**src/rtl/lsu_pkg.sv**
```systemverilog
// Shared definitions for the load/store byte-lane unit: funct3 codes,
// FSM state encoding, lane-select constants and access legality helpers.
package lsu_pkg;

    localparam logic [2:0] F3_B  = 3'b000;
    localparam logic [2:0] F3_H  = 3'b001;
    localparam logic [2:0] F3_W  = 3'b010;
    localparam logic [2:0] F3_BU = 3'b100;
    localparam logic [2:0] F3_HU = 3'b101;

    typedef enum logic [1:0] {
        ST_IDLE        = 2'd0,
        ST_LOAD_WAIT   = 2'd1,
        ST_STORE_MERGE = 2'd2
    } state_t;

    // Byte lane by addr[1:0], halfword lane by addr[1]
    localparam logic [1:0] LANE_B0  = 2'd0;
    localparam logic [1:0] LANE_B1  = 2'd1;
    localparam logic [1:0] LANE_B2  = 2'd2;
    localparam logic [1:0] LANE_B3  = 2'd3;
    localparam logic       LANE_HLO = 1'b0;
    localparam logic       LANE_HHI = 1'b1;

    function automatic logic is_misaligned(input logic [2:0] f3, input logic [1:0] off);
        return ((f3 == F3_H || f3 == F3_HU) && off[0]) || (f3 == F3_W && off != 2'd0);
    endfunction

    function automatic logic is_illegal(input logic wr, input logic [2:0] f3);
        if (wr)
            return !(f3 == F3_B || f3 == F3_H || f3 == F3_W);
        return !(f3 == F3_B || f3 == F3_H || f3 == F3_W || f3 == F3_BU || f3 == F3_HU);
    endfunction

endpackage

```
**src/rtl/lsu_lane_align.sv**
```systemverilog
// Combinational lane logic: extracts and extends a load lane from a memory
// word, and merges store data into the addressed lane of a memory word.
module lsu_lane_align
    import lsu_pkg::*;
(
    input  logic [2:0]  funct3,
    input  logic [1:0]  offset,
    input  logic [31:0] rd_word,
    input  logic [31:0] wdata,
    output logic [31:0] load_data,
    output logic [31:0] merge_data
);

    logic [7:0]  byte_sel;
    logic [15:0] half_sel;

    always_comb begin
        case (offset)
            LANE_B0: byte_sel = rd_word[7:0];
            LANE_B1: byte_sel = rd_word[15:8];
            LANE_B2: byte_sel = rd_word[23:16];
            default: byte_sel = rd_word[31:24];
        endcase
        half_sel = (offset[1] == LANE_HHI) ? rd_word[31:16] : rd_word[15:0];
    end

    always_comb begin
        case (funct3)
            F3_B:    load_data = {{24{byte_sel[7]}}, byte_sel};
            F3_H:    load_data = {{16{half_sel[15]}}, half_sel};
            F3_W:    load_data = rd_word;
            F3_BU:   load_data = {24'b0, byte_sel};
            F3_HU:   load_data = {16'b0, half_sel};
            default: load_data = 32'b0;
        endcase
    end

    always_comb begin
        merge_data = rd_word;
        case (funct3)
            F3_B: begin
                case (offset)
                    LANE_B0: merge_data[7:0]   = wdata[7:0];
                    LANE_B1: merge_data[15:8]  = wdata[7:0];
                    LANE_B2: merge_data[23:16] = wdata[7:0];
                    default: merge_data[31:24] = wdata[7:0];
                endcase
            end
            F3_H: begin
                if (offset[1] == LANE_HLO)
                    merge_data[15:0] = wdata[15:0];
                else
                    merge_data[31:16] = wdata[15:0];
            end
            default: merge_data = wdata;
        endcase
    end

endmodule

```
**src/rtl/lsu_byte_lane.sv**
```systemverilog
// Load/store unit mapping RV32I byte-addressed accesses onto a word memory.
// Build option LSU_RANGE_CHECK_EN: addresses beyond the memory become errors.
//
// state          | meaning
// ST_IDLE        | ready; errors and SW complete from here directly
// ST_LOAD_WAIT   | memory word arriving; extract lane and register result
// ST_STORE_MERGE | memory word arriving; merge lane and write back
module lsu_byte_lane
    import lsu_pkg::*;
#(
    parameter int DEPTH_WORDS = 2048,
    parameter int AW          = $clog2(DEPTH_WORDS)
)(
    input  logic        clk,
    input  logic        rst,
    input  logic        req_valid,
    output logic        req_ready,
    input  logic        req_write,
    input  logic [2:0]  req_funct3,
    input  logic [31:0] req_addr,
    input  logic [31:0] req_wdata,
    output logic        resp_valid,
    output logic        resp_err,
    output logic [31:0] resp_rdata,
    output logic [31:0] mem_addr,
    output logic [31:0] mem_write_data,
    output logic        mem_memwrite,
    output logic        mem_memread,
    input  logic [31:0] mem_read_data
);

    state_t      state, state_nxt;
    logic [AW+1:0] addr_q, cur_addr;
    logic [2:0]  f3_q;
    logic [31:0] wdata_q;
    logic        accept, req_err, range_err, is_sw;
    logic [31:0] load_data, merge_data;
    logic        resp_valid_nxt, resp_err_nxt;
    logic [31:0] resp_rdata_nxt;

`ifdef LSU_RANGE_CHECK_EN
    assign range_err = |req_addr[31:AW+2];
`else
    // Upper address bits are ignored so accesses wrap around the memory
    assign range_err = 1'b0 & (|req_addr[31:AW+2]);
`endif

    assign req_ready = (state == ST_IDLE);
    assign accept    = req_valid & req_ready;
    assign is_sw     = req_write && (req_funct3 == F3_W);
    assign req_err   = is_misaligned(req_funct3, req_addr[1:0])
                     | is_illegal(req_write, req_funct3) | range_err;

    assign cur_addr  = (state == ST_IDLE) ? req_addr[AW+1:0] : addr_q;
    assign mem_addr  = {{(32-AW){1'b0}}, cur_addr[AW+1:2]};

    lsu_lane_align u_align (
        .funct3     (f3_q),
        .offset     (addr_q[1:0]),
        .rd_word    (mem_read_data),
        .wdata      (wdata_q),
        .load_data  (load_data),
        .merge_data (merge_data)
    );

    always_ff @(posedge clk) begin
        if (rst)
            state <= ST_IDLE;
        else
            state <= state_nxt;
    end

    always_ff @(posedge clk) begin
        if (accept) begin
            addr_q  <= req_addr[AW+1:0];
            f3_q    <= req_funct3;
            wdata_q <= req_wdata;
        end
    end

    always_comb begin
        state_nxt = state;
        case (state)
            ST_IDLE: begin
                if (accept && !req_err) begin
                    if (!req_write)
                        state_nxt = ST_LOAD_WAIT;
                    else if (!is_sw)
                        state_nxt = ST_STORE_MERGE;
                end
            end
            default: state_nxt = ST_IDLE;
        endcase
    end

    always_comb begin
        mem_memread    = 1'b0;
        mem_memwrite   = 1'b0;
        mem_write_data = merge_data;
        resp_valid_nxt = 1'b0;
        resp_err_nxt   = 1'b0;
        resp_rdata_nxt = 32'b0;
        case (state)
            ST_IDLE: begin
                mem_write_data = req_wdata;
                if (accept) begin
                    if (req_err) begin
                        resp_valid_nxt = 1'b1;
                        resp_err_nxt   = 1'b1;
                    end else if (is_sw) begin
                        mem_memwrite   = 1'b1;
                        resp_valid_nxt = 1'b1;
                    end else begin
                        mem_memread    = 1'b1;
                    end
                end
            end
            ST_LOAD_WAIT: begin
                resp_valid_nxt = 1'b1;
                resp_rdata_nxt = load_data;
            end
            ST_STORE_MERGE: begin
                mem_memwrite   = 1'b1;
                resp_valid_nxt = 1'b1;
            end
            default: ;
        endcase
        // A reset cycle abandons the pending op, including a merge write-back
        if (rst) begin
            mem_memread  = 1'b0;
            mem_memwrite = 1'b0;
        end
    end

    always_ff @(posedge clk) begin
        if (rst) begin
            resp_valid <= 1'b0;
            resp_err   <= 1'b0;
            resp_rdata <= 32'b0;
        end else begin
            resp_valid <= resp_valid_nxt;
            resp_err   <= resp_err_nxt;
            resp_rdata <= resp_rdata_nxt;
        end
    end

endmodule

```
**config.mk**
```make
export PLATFORM = ihp-sg13g2
export DESIGN_NAME = lsu_byte_lane
export DESIGN_NICKNAME = d
export VERILOG_FILES = /design/src/rtl/lsu_pkg.sv /design/src/rtl/lsu_lane_align.sv /design/src/rtl/lsu_byte_lane.sv
export SDC_FILE = /design/constraint.sdc
export NUM_CORES = 1
export LEC_CHECK = 0
export BUFFER_PORTS_ARGS = -buffer_cell sg13g2_buf_2
export CAP_MARGIN = 25
export CORE_MARGIN = 20
export CORE_UTILIZATION = 56
export DETAILED_ROUTE_END_ITERATION = 7
export PLACE_DENSITY = 0.95
export SLEW_MARGIN = 20
export SYNTH_ARGS = -nofsm -noshare
export SYNTH_HDL_FRONTEND = slang
export SYNTH_SLANG_ARGS = --single-unit
```
**constraint.sdc**
```tcl
create_clock -name clk -period 2 [get_ports clk]
set_input_delay 0.2 -clock clk [delete_from_list [all_inputs] [get_ports clk]]
set_output_delay 0.2 -clock clk [all_outputs]
set_load 0.02 [all_outputs]
```
# After elaboration in Yosys (flattened, before gate mapping)
# Cells that the tools add are included.
[classes] n_mux=31 n_reduce_logical=24 eq_ne=13 bitwise_logic=5
[ops] operator="$pmux W32 S5" n=1
[ops] operator="$pmux W32 S2" n=1
[ops] operator="$mux W16" n=3
[ops] operator="$mux W32" n=1
[ops] operator="$mux W8" n=4
[ops] operator="$pmux W8 S3" n=1
[ops] operator="$mux W1" n=15
[ops] operator="$mux W13" n=1
[ops] operator="$eq A3 B3 Y1 const B" n=4
[ops] operator="$eq A3 B1 Y1 const B" n=2
[ops] operator="$eq A3 B2 Y1 const B" n=2
[ops] operator="$logic_not A3 Y1" n=2
[ops] operator="$logic_or A1 B1 Y1" n=6
[ops] operator="$reduce_or A2 Y1" n=3
[ops] operator="$reduce_or A3 Y1" n=2
[ops] operator="$eq A2 B1 Y1 const B" n=2
[ops] operator="$eq A2 B2 Y1 const B" n=2
[ops] operator="$logic_and A1 B1 Y1" n=4
[ops] operator="$logic_not A2 Y1" n=2
[ops] operator="$mux W2" n=2
[ops] operator="$pmux W1 S2" n=2
[ops] operator="$logic_not A1 Y1" n=3
[ops] operator="$not A1 Y1" n=3
[ops] operator="$ne A2 B2 Y1 const B" n=1
[ops] operator="4 further kinds" n=4
[totals] ff_bits=84 input_bits=103 word_cells=80 out_inout_bits=101

# Logic depth before layout (Yosys ltp)
# Gate-level depths: netlist (run 1).
[depth] depth_word=12 mapped_depth=9 depth_no_buf=5

# Cells and area by module
# From an unflattened synthesis (run 1), not the netlist that was laid out.
[unflattened] hier_cells=502 hier_area_um2=9167.0
[by_module_without_submodules] module="lsu_byte_lane" seq_area_each_um2=4115.1 n_inst=1 cells_each=269 area_per_inst_um2=6613.5
[by_module_without_submodules] module="lsu_lane_align" seq_area_each_um2=0.0 n_inst=1 cells_each=233 area_per_inst_um2=2553.5

# Least setup slack after synthesis (run 1)
# OpenSTA, ideal clock, no wires.
[synth_timing] kind="register to output" start="register addr_q[1]" end="output mem_write_data[17]" t_arrival_ps=1008 path_slack_ps=792 required_ps=1800 path_stages_with_launch=7 path_buffers=2 cell_sequence="dfrbpq_1 > buf_4 > nor2b_1 > buf_2 > mux2_1 > a221oi_1 > a21oi_1"
[synth_between] elab_chain_len=4 word_cells_on_any_way=5 classes_between="1 x eq/ne; 4 x mux"
[synth_lines] element="start, declared" line_no="lsu_byte_lane.sv:33" text="logic [AW+1:0] addr_q, cur_addr;"
[synth_lines] element="start signal, assigned" line_no="lsu_byte_lane.sv:75" text="addr_q <= req_addr[AW+1:0];"
[synth_lines] element="$eq A2 B2 Y1" line_no="lsu_lane_align.sv:42" text="case (offset)"
[synth_lines] element="$mux W8" line_no="lsu_lane_align.sv:42"
[synth_lines] element="$pmux W32 S2 *" line_no="lsu_lane_align.sv:40" text="case (funct3)"
[synth_lines] element="$mux W32 *" line_no="lsu_byte_lane.sv:103" text="case (state)"
[synth_lines] element="end, declared" line_no="lsu_byte_lane.sv:26" text="output logic [31:0] mem_write_data,"
# Every way passes the cells marked *; elsewhere a longest branch is shown, timed or not.

# Worst setup path in the final report (run 1)
[layout_timing] start="register addr_q[1]" end="output mem_write_data[15]"
[layout_between] elab_chain_len=4 word_cells_on_any_way=5 classes_between="1 x eq/ne; 4 x mux"
[layout_lines] element="$eq A2 B1 Y1" line_no="lsu_lane_align.sv:42"
[layout_lines] element="$mux W8" line_no="lsu_lane_align.sv:42"
[layout_lines] element="$pmux W32 S2 *" line_no="lsu_lane_align.sv:40"
[layout_lines] element="$mux W32 *" line_no="lsu_byte_lane.sv:103"
# Marked as above.

==> results.py, run 1 <==
metrics = {
    "route": {
        "dr.pass1.iters": 4,
        "wl_um": 23500,
        "via_count": 4738,
        "drtIter0Drc": 364,
        "drc": 0,
        "viasPerCell": 5.88,
        "wl_metal2_um": 12300,
        "ant_nets": 0,
        "metal3WireLength_um": 9710,
        "wire_per_inst_um": 29.2,
        "metal4_length_um": 1530,
    },
    "clock_network": {
        "cts_max_level": 4,
        "clock_path_buffers": 2,
        "path_clk_slew_ps": 30,
        "cts_root_buffer": "buf_4",
        "cts_setup_buffers": 0,
        "cts.sinks": 84,
        "numCtsBuffers": 17,
        "cts_tree": "done",
        "insertion_delay_ps": 340,
    },
    "floorplan": {
        "num_tap_cells": 0,
        "core_area_um2": 16200,
        "core.rowCount": 33,
        "die_w_um": 171,
        "dieArea_um2": 29100,
        "initial_core_util_pct": 58.8,
        "ios": 204,
        "die_y_um": 171,
    },
    "placed_design": {
        "io_buffers": 163,
        "hpwl_um": 19500,
        "gp_congestion": 0.573,
    },
    "hold_path": {
        "hp-class": "in2reg",
    },
    "power_and_ir_drop": {
        "pwr_density_cell_nw_per_um2": 365,
        "p_leak_nw": 359,
        "irDropWorstVdd_v": 0.00563,
    },
    "setup_path": {
        "crit_fanout": 7,
        "end_kind": "primary output",
        "regToRegSetupSlack_ps": 600,
        "cp_cell_sequence": "buf_1 > nor2b_1 > mux2_1 > a221oi_1 > a22oi_1 > buf_2",
        "startpoint_type": "flop",
        "critPathArrivalTime_ps": 1670,
        "max_stage_delay_ps": 260,
        "cp.required_ps": 1800,
        "crit_slowest_cell": "nor2b_1",
        "crit_type": "reg2out",
    },
    "final_layout": {
        "multi_input_area_um2": 4640,
        "drive_above_1_share_pct": 24.8,
        "final_nets": 899,
        "diodes": 0,
        "n_fill_cell": 688,
        "regArea_um2": 4120,
        "fin_util_pct": 73.4,
        "syn_to_final_growth_pct": 24.8,
    },
    "global_route": {
        "grt_use_total_pct": 10.9,
        "grt_pass1_wl_um": 34700,
        "overflow": 0,
        "grt_max_degree": 17,
        "antenna_found_initial": 0,
        "grt_pass1_vias": 4706,
    },
    "sta": {
        "fanout_violations": 1,
        "setup_viol": 0,
        "tightest_slew_ps": 281,
        "relSlewSlack_pct": 88.8,
        "period_minus_slack_ps": 1870,
        "rsz0062_at_grt": "no",
        "setup_tns_ps": 0,
        "max_freq_mhz": 533,
        "report.final.slew_viol_count": 0,
        "finalCritPeriodShare_pct": 93.7,
        "worst_clock_skew_ps": 4.54,
        "hold_viol": 0,
    },
    "yosys": {
        "yosys_warnings": 1,
        "synth-seq-cells": 84,
        "syn_avg_cell_area_um2": 18.1,
        "synthTopCellsByArea": "dfrbpq_1, mux2_1, a21oi_1, a22oi_1, a221oi_1",
        "synth_area_um2": 9550,
        "yosys.area.top_type": "dfrbpq_1",
        "yosysTopAreaCellShare_pct": 43.1,
        "yosys.cell_types.count": 31,
        "seq_area_frac_synth_pct": 43.1,
        "synth.most_common_cell": "mux2_1",
        "ys_top_cells_by_count": "mux2_1, dfrbpq_1, a21oi_1",
        "netlist_instances": 527,
        "synth_flop_cell": "dfrbpq_1",
    },
    "run_status": {
        "outcome": "finished with violations",
        "violations": "fanout limit",
    },
    "job": {
        "maxCapViolCount": 0,
    },
}
## cells by family after synthesis
logic type | after synthesis | share of synthesized area, %
mux | 126 | 24.2
compound gates | 124 | 14.4
other cells | 2 | 0.152
buf+inv | 79 | 8.16
flops | 84 | 43.1
simple gates | 112 | 10.1
## layer usage
layer	part of all wire (%)	up-vias	global-route usage (%)
Metal1	-	2385	-
Metal2	52	2129	28.4
Metal3	41	224	16.0
Metal4	6.5	0	0.537
Metal5	0	-	0
## report_power, final
| group | switching [mW] | total, mW | internal, mW |
|---|---|---|---|
| Sequential | 0.0726 | 2.46 | 2.38 |
| Clock | 0.461 | 1.08 | 0.621 |
| Combinational | 0.416 | 0.807 | 0.390 |
| Total | 0.950 | 4.35 | 3.40 |
## final timing paths
check                                    to  cells past startpoint                  start
setup / recovery         mem_write_data[15]                      6    addr_q[1]$_DFFE_PP_
hold / removal          resp_err$_SDFF_PP0_                      2                    rst
setup reg to reg  resp_rdata[31]$_SDFF_PP0_                      5    addr_q[1]$_DFFE_PP_
hold reg to reg       wdata_q[11]$_DFFE_PP_                      2  wdata_q[11]$_DFFE_PP_
## state kept, by name, indices dropped and copies added (netlist names)
register	count
state	2
resp_rdata	32
addr_q	13
resp_err	1
resp_valid	1
f3_q	3
wdata_q	32
## through the flow
stage	cell area, um^2	total power [mW]	std cells	worst slack [ps]	hold slack, ps
floorplan	10300	3.06	630	792	253
global placement	11400	3.23	776	524	294
detailed placement	11400	3.26	776	434	300
CTS	11900	4.34	806	54.5	11.0
global route	11900	4.49	806	20.8	2.20
finish	11900	4.35	806	125	24.7
## area by class of cell
| class | count | share of cell area (%) |
|---|---|---|
| tie cells | 105 | 6.40 |
| clock inverters | 12 | 0.548 |
| multi-input cells | 362 | 39.0 |
| clock buffers | 17 | 3.29 |
| flip-flops and latches | 84 | 34.5 |
| inverters | 12 | 0.594 |
| repair buffers | 214 | 15.6 |
## placed cells by master (no fill, tap or decap)
cell type      count
buf_8             16
nor3_1             6
nand2b_1          13
nor4_2             1
nand3_1            1
a21oi_2           10
nor4_1             1
dfrbpq_1          84
buf_1             48
a221oi_1          22
mux4_1             1
a21oi_1           43
tiehi             84
inv_4              1
buf_4              1
nor2b_2            3
nor3_2             1
nand2_1           26
a21o_1             3
nor2b_1            5
nand2_2            2
dlygate4sd3_1      1
nor2_1            21
buf_2            165
inv_1             23
a22oi_1           34
o21ai_1           12
or2_1              4
tielo             21
and2_1            28
mux2_1           125
## repair_timing
item,in CTS,in global routing
endpoints found under the hold margin,1,0
gates resized for setup,0,4
endpoints found under the setup margin,0,10
hold buffers,1,0
## critical path: cells and delay by family, from the launching register on
family / cells / cell delay (ps)
mux: 1 / 230
buf+inv: 2 / 310
flops: 1 / 250
compound gates: 2 / 300
simple gates: 1 / 260
(Power assumes the default switching activity.)
==> inputs of run 2 (changes only) <==
Settings changed: CELL_PAD_IN_SITES_DETAIL_PLACEMENT set to 2, CELL_PAD_IN_SITES_GLOBAL_PLACEMENT set to 2, CORE_UTILIZATION 56 to 36.
==> results.py, run 2 (same netlist as run 1, synthesis figures left out) <==
metrics = {
    "run_status": {
        "outcome": "finished with violations",
        "violations": "fanout limit",
    },
    "global_route": {
        "grt_pass1_vias": 5202,
        "grt_pass1_wl_um": 44300,
        "grt_use_total_pct": 9.79,
        "overflow": 0,
        "antenna_found_initial": 0,
        "grt_max_degree": 17,
    },
    "route": {
        "wire_per_inst_um": 37.8,
        "ant_nets": 0,
        "via_count": 4909,
        "wl_um": 30400,
        "drc": 0,
        "drtIter0Drc": 315,
        "dr.pass1.iters": 4,
        "viasPerCell": 6.10,
    },
    "placed_design": {
        "place_area_um2": 11400,
        "io_buffers": 163,
        "hpwl_um": 24000,
        "gp_congestion": 0.598,
    },
    "sta": {
        "relSlewSlack_pct": 84.7,
        "max_freq_mhz": 536,
        "fanout_violations": 1,
        "setup_viol": 0,
        "period_minus_slack_ps": 1860,
        "hold_viol": 0,
        "report.final.slew_viol_count": 0,
        "rsz0062_at_grt": "no",
        "setup_tns_ps": 0,
        "tightest_slew_ps": 383,
        "worst_clock_skew_ps": 5.57,
        "finalCritPeriodShare_pct": 93.2,
    },
    "setup_path": {
        "critPathArrivalTime_ps": 1660,
        "crit_fanout": 8,
        "critPathLaunch": "addr_q[0]$_DFFE_PP_",
        "rr_startpoint": "state[0]$_SDFFE_PP0P_",
        "cp.required_ps": 1800,
        "startpoint_type": "flop",
        "crit_type": "reg2out",
        "end_kind": "primary output",
    },
    "clock_network": {
        "clock_path_buffers": 2,
        "cts.sinks": 84,
        "insertion_delay_ps": 300,
        "path_clk_slew_ps": 30,
        "cts_tree": "done",
        "cts_setup_buffers": 0,
        "cts_root_buffer": "buf_8",
        "ctsHoldBuffers": 0,
        "cts_max_level": 4,
        "numCtsBuffers": 17,
    },
    "power_and_ir_drop": {
        "p_leak_nw": 901,
        "irDropWorstVdd_v": 0.00721,
        "pwr_density_cell_nw_per_um2": 418,
    },
    "hold_path": {
        "hp-class": "in2reg",
        "hp-start": "rst",
    },
    "final_layout": {
        "final_nets": 898,
        "diodes": 0,
        "design_area_um2": 12200,
        "drive_above_1_share_pct": 24.7,
        "syn_to_final_growth_pct": 28.3,
        "final_cell_mix": "buf_2, mux2_1, dfrbpq_1, tiehi, buf_1",
        "reg_top3": "resp_rdata x32, wdata_q x32, addr_q x13",
        "final_common_cell": "buf_2",
        "n_fill_cell": 1661,
    },
    "floorplan": {
        "core_area_um2": 25800,
        "dieArea_um2": 41100,
        "die_w_um": 203,
        "initial_core_util_pct": 37.1,
        "core.rowCount": 42,
        "ios": 204,
        "die_y_um": 203,
        "num_tap_cells": 0,
    },
    "job": {
        "maxCapViolCount": 0,
    },
}
==> run 2: critical path: stages, from the launching register on <==
cell and delay, ps:
dfrbpq_1 310, nand2_1 380, mux2_1 230, a221oi_1 220, a21oi_1 120, buf_2 110
==> run 2: what timing repair did <==
item                                    4_1_cts  5_1_grt
endpoints found under the setup margin        0        4
gates resized for setup                       0        2
hold endpoints to repair                      0        0
==> run 2: layer usage <==
metal / vias to the layer above / global-route usage (%) / wire length [um]
Metal5: - / 0 / 0
Metal1: 2383 / - / -
Metal2: 2350 / 26.2 / 16700
Metal4: 0 / 0.257 / 1190
Metal3: 176 / 14.1 / 12500
==> run 2: worst paths after layout <==
| check | endpoint | slack, ps | depth (start not counted) |
|---|---|---|---|
| setup / recovery | mem_write_data[28] | 140 | 5 |
| hold / removal | resp_err$_SDFF_PP0_ | 60 | 2 |
| setup reg to reg | wdata_q[12]$_DFFE_PP_ | 360 | 8 |
| hold reg to reg | wdata_q[14]$_DFFE_PP_ | 310 | 2 |
==> run 2: cell type report <==
type                    count  area [um^2]  area share [%]
clock buffers              17          749            6.12
clock inverters            12         65.3           0.533
inverters                  12         70.8           0.578
multi-input cells         362         4640            37.9
flip-flops and latches     84         4120            33.6
tie cells                 105          762            6.22
repair buffers            213         1850            15.1
==> run 2: per-stage QoR <==
stage	cells	hold WS, ps	utilization, %	worst slack (ps)	total power [mW]
finish	805	63.0	47.6	136	5.12
global route	805	55.9	47.6	23.0	5.29
floorplan	630	253	-	792	3.06
global placement	776	295	44.4	471	3.26
detailed placement	776	301	44.4	382	3.30
CTS	805	54.8	47.5	31.9	5.13
==> run 2: power by group <==
group / internal, mW / switching, mW / total (mW)
Sequential: 2.39 / 0.0786 / 2.47
Combinational: 0.391 / 0.462 / 0.853
Clock: 1.21 / 0.587 / 1.80
==> inputs of run 3 (changes only) <==
Settings changed: HOLD_SLACK_MARGIN set to 0.15.
==> results.py, run 3 (same netlist as run 1, synthesis figures left out) <==
metrics = {
    "placed_design": {
        "place_area_um2": 11400,
        "gp_congestion": 0.598,
        "dp.cells": 776,
        "hpwl_um": 24000,
        "io_buffers": 163,
    },
    "sta": {
        "max_freq_mhz": 525,
        "worst_clock_skew_ps": 3.92,
        "tightest_slew_ps": 378,
        "relSlewSlack_pct": 84.9,
        "setup_tns_ps": 0,
        "whs_ps": 176,
        "fanout_violations": 1,
        "finalCritPeriodShare_pct": 95.2,
        "setup_viol": 0,
        "report.final.slew_viol_count": 0,
        "period_minus_slack_ps": 1900,
        "hold_viol": 0,
    },
    "route": {
        "wl_metal2_um": 19000,
        "metal4_length_um": 1710,
        "drtIter0Drc": 440,
        "via_count": 5522,
        "metal3WireLength_um": 14500,
        "ant_nets": 0,
        "wire_per_inst_um": 40.4,
        "drc": 0,
        "viasPerCell": 6.33,
        "dr.pass1.iters": 5,
        "highest_layer": "Metal5",
        "wl_um": 35200,
    },
    "global_route": {
        "grt_use_total_pct": 11.2,
        "antenna_found_initial": 0,
        "grt_pass1_wl_um": 50800,
        "grt_pass1_vias": 5850,
        "overflow": 0,
        "grt_max_degree": 17,
    },
    "setup_path": {
        "crit_type": "reg2out",
        "reg2reg_depth": 8,
        "max_stage_delay_ps": 250,
        "end_kind": "primary output",
        "cp_cell_sequence": "buf_1 > nor2b_2 > nor2b_2 > buf_1 > a221oi_1 > a21oi_1 > buf_2",
        "critPathArrivalTime_ps": 1700,
        "crit_cells": 7,
        "crit_fanout": 8,
        "critPathTopFamily": "buffers and inverters",
        "cp.required_ps": 1800,
        "startpoint_type": "flop",
        "regToRegSetupSlack_ps": 310,
        "path_buf_inv": 3,
        "crit_slowest_cell": "nor2b_2",
    },
    "clock_network": {
        "numCtsBuffers": 17,
        "clock_path_buffers": 2,
        "cts_max_level": 4,
        "cts_root_buffer": "buf_8",
        "insertion_delay_ps": 300,
        "cts_tree": "done",
        "cts.sinks": 84,
        "cts_setup_buffers": 0,
        "path_clk_slew_ps": 30,
    },
    "final_layout": {
        "reg_top3": "resp_rdata x32, wdata_q x32, addr_q x13",
        "n_fill_cell": 1593,
        "drive_above_1_share_pct": 23.0,
        "final_nets": 966,
        "fin_util_pct": 51.9,
        "diodes": 0,
        "final_common_cell": "buf_2",
        "design_area_um2": 13400,
        "final_cell_mix": "buf_2, mux2_1, dfrbpq_1, tiehi, dlygate4sd3_1",
        "fin_cells": 873,
        "syn_to_final_growth_pct": 40.0,
    },
    "hold_path": {
        "hold-path-cell-count": 3,
        "hp-class": "in2reg",
    },
    "floorplan": {
        "ios": 204,
        "die_y_um": 203,
        "core_area_um2": 25800,
        "die_w_um": 203,
        "dieArea_um2": 41100,
        "num_tap_cells": 0,
        "core.rowCount": 42,
        "initial_core_util_pct": 37.1,
    },
    "run_status": {
        "outcome": "finished with violations",
        "violations": "fanout limit",
    },
    "power_and_ir_drop": {
        "irDropWorstVdd_v": 0.00958,
        "p_leak_nw": 858,
        "pwr_density_cell_nw_per_um2": 395,
    },
    "job": {
        "maxCapViolCount": 0,
    },
}
==> run 3: final timing paths <==
check	startpoint	to
worst max register to register	state[1]$_SDFFE_PP0P_	wdata_q[12]$_DFFE_PP_
worst min register to register	wdata_q[26]$_DFFE_PP_	wdata_q[26]$_DFFE_PP_
worst min-delay path	mem_read_data[28]	resp_rdata[28]$_SDFF_PP0_
worst max-delay path	f3_q[1]$_DFFE_PP_	mem_write_data[23]
==> run 3: power by group <==
group | switching, mW | internal, mW
Sequential | 0.0858 | 2.39
Combinational | 0.514 | 0.463
Clock | 0.612 | 1.22
==> run 3: area by class of cell <==
| type | count | area (um^2) | share of cell area, % |
|---|---|---|---|
| Timing Repair Buffer | 281 | 2960 | 22.1 |
| Tie cell | 105 | 762 | 5.70 |
| Clock inverter | 12 | 65.3 | 0.489 |
| Sequential cell | 84 | 4120 | 30.8 |
| Multi-Input combinational cell | 362 | 4640 | 34.8 |
| Inverter | 12 | 70.8 | 0.529 |
| Clock buffer | 17 | 749 | 5.61 |
==> run 3: timing repair <==
item / 4_1_cts / 5_1_grt
hold buffers: 68 / 0
gates resized for setup: 0 / 4
endpoints found under the setup margin: 0 / 7
hold endpoints to repair: 69 / 0
==> run 3: per-layer routing <==
layer | track usage, % | vias to the layer above
Metal5 | 0 | -
Metal4 | 0.471 | 7
Metal3 | 16.2 | 239
Metal2 | 29.9 | 2754
Metal1 | - | 2522
==> run 3: per-stage QoR <==
stage               power [mW]  worst slack, ps
global route              5.44            -11.4
global placement          3.26              471
finish                    5.28             95.9
CTS                       5.21             31.9
floorplan                 3.06              792
detailed placement        3.30              382
==> run 3: tightest hold or removal path, cell delays in order <==
cell and delay [ps]:
buf_2 110, nand2_1 70, a21oi_2 60
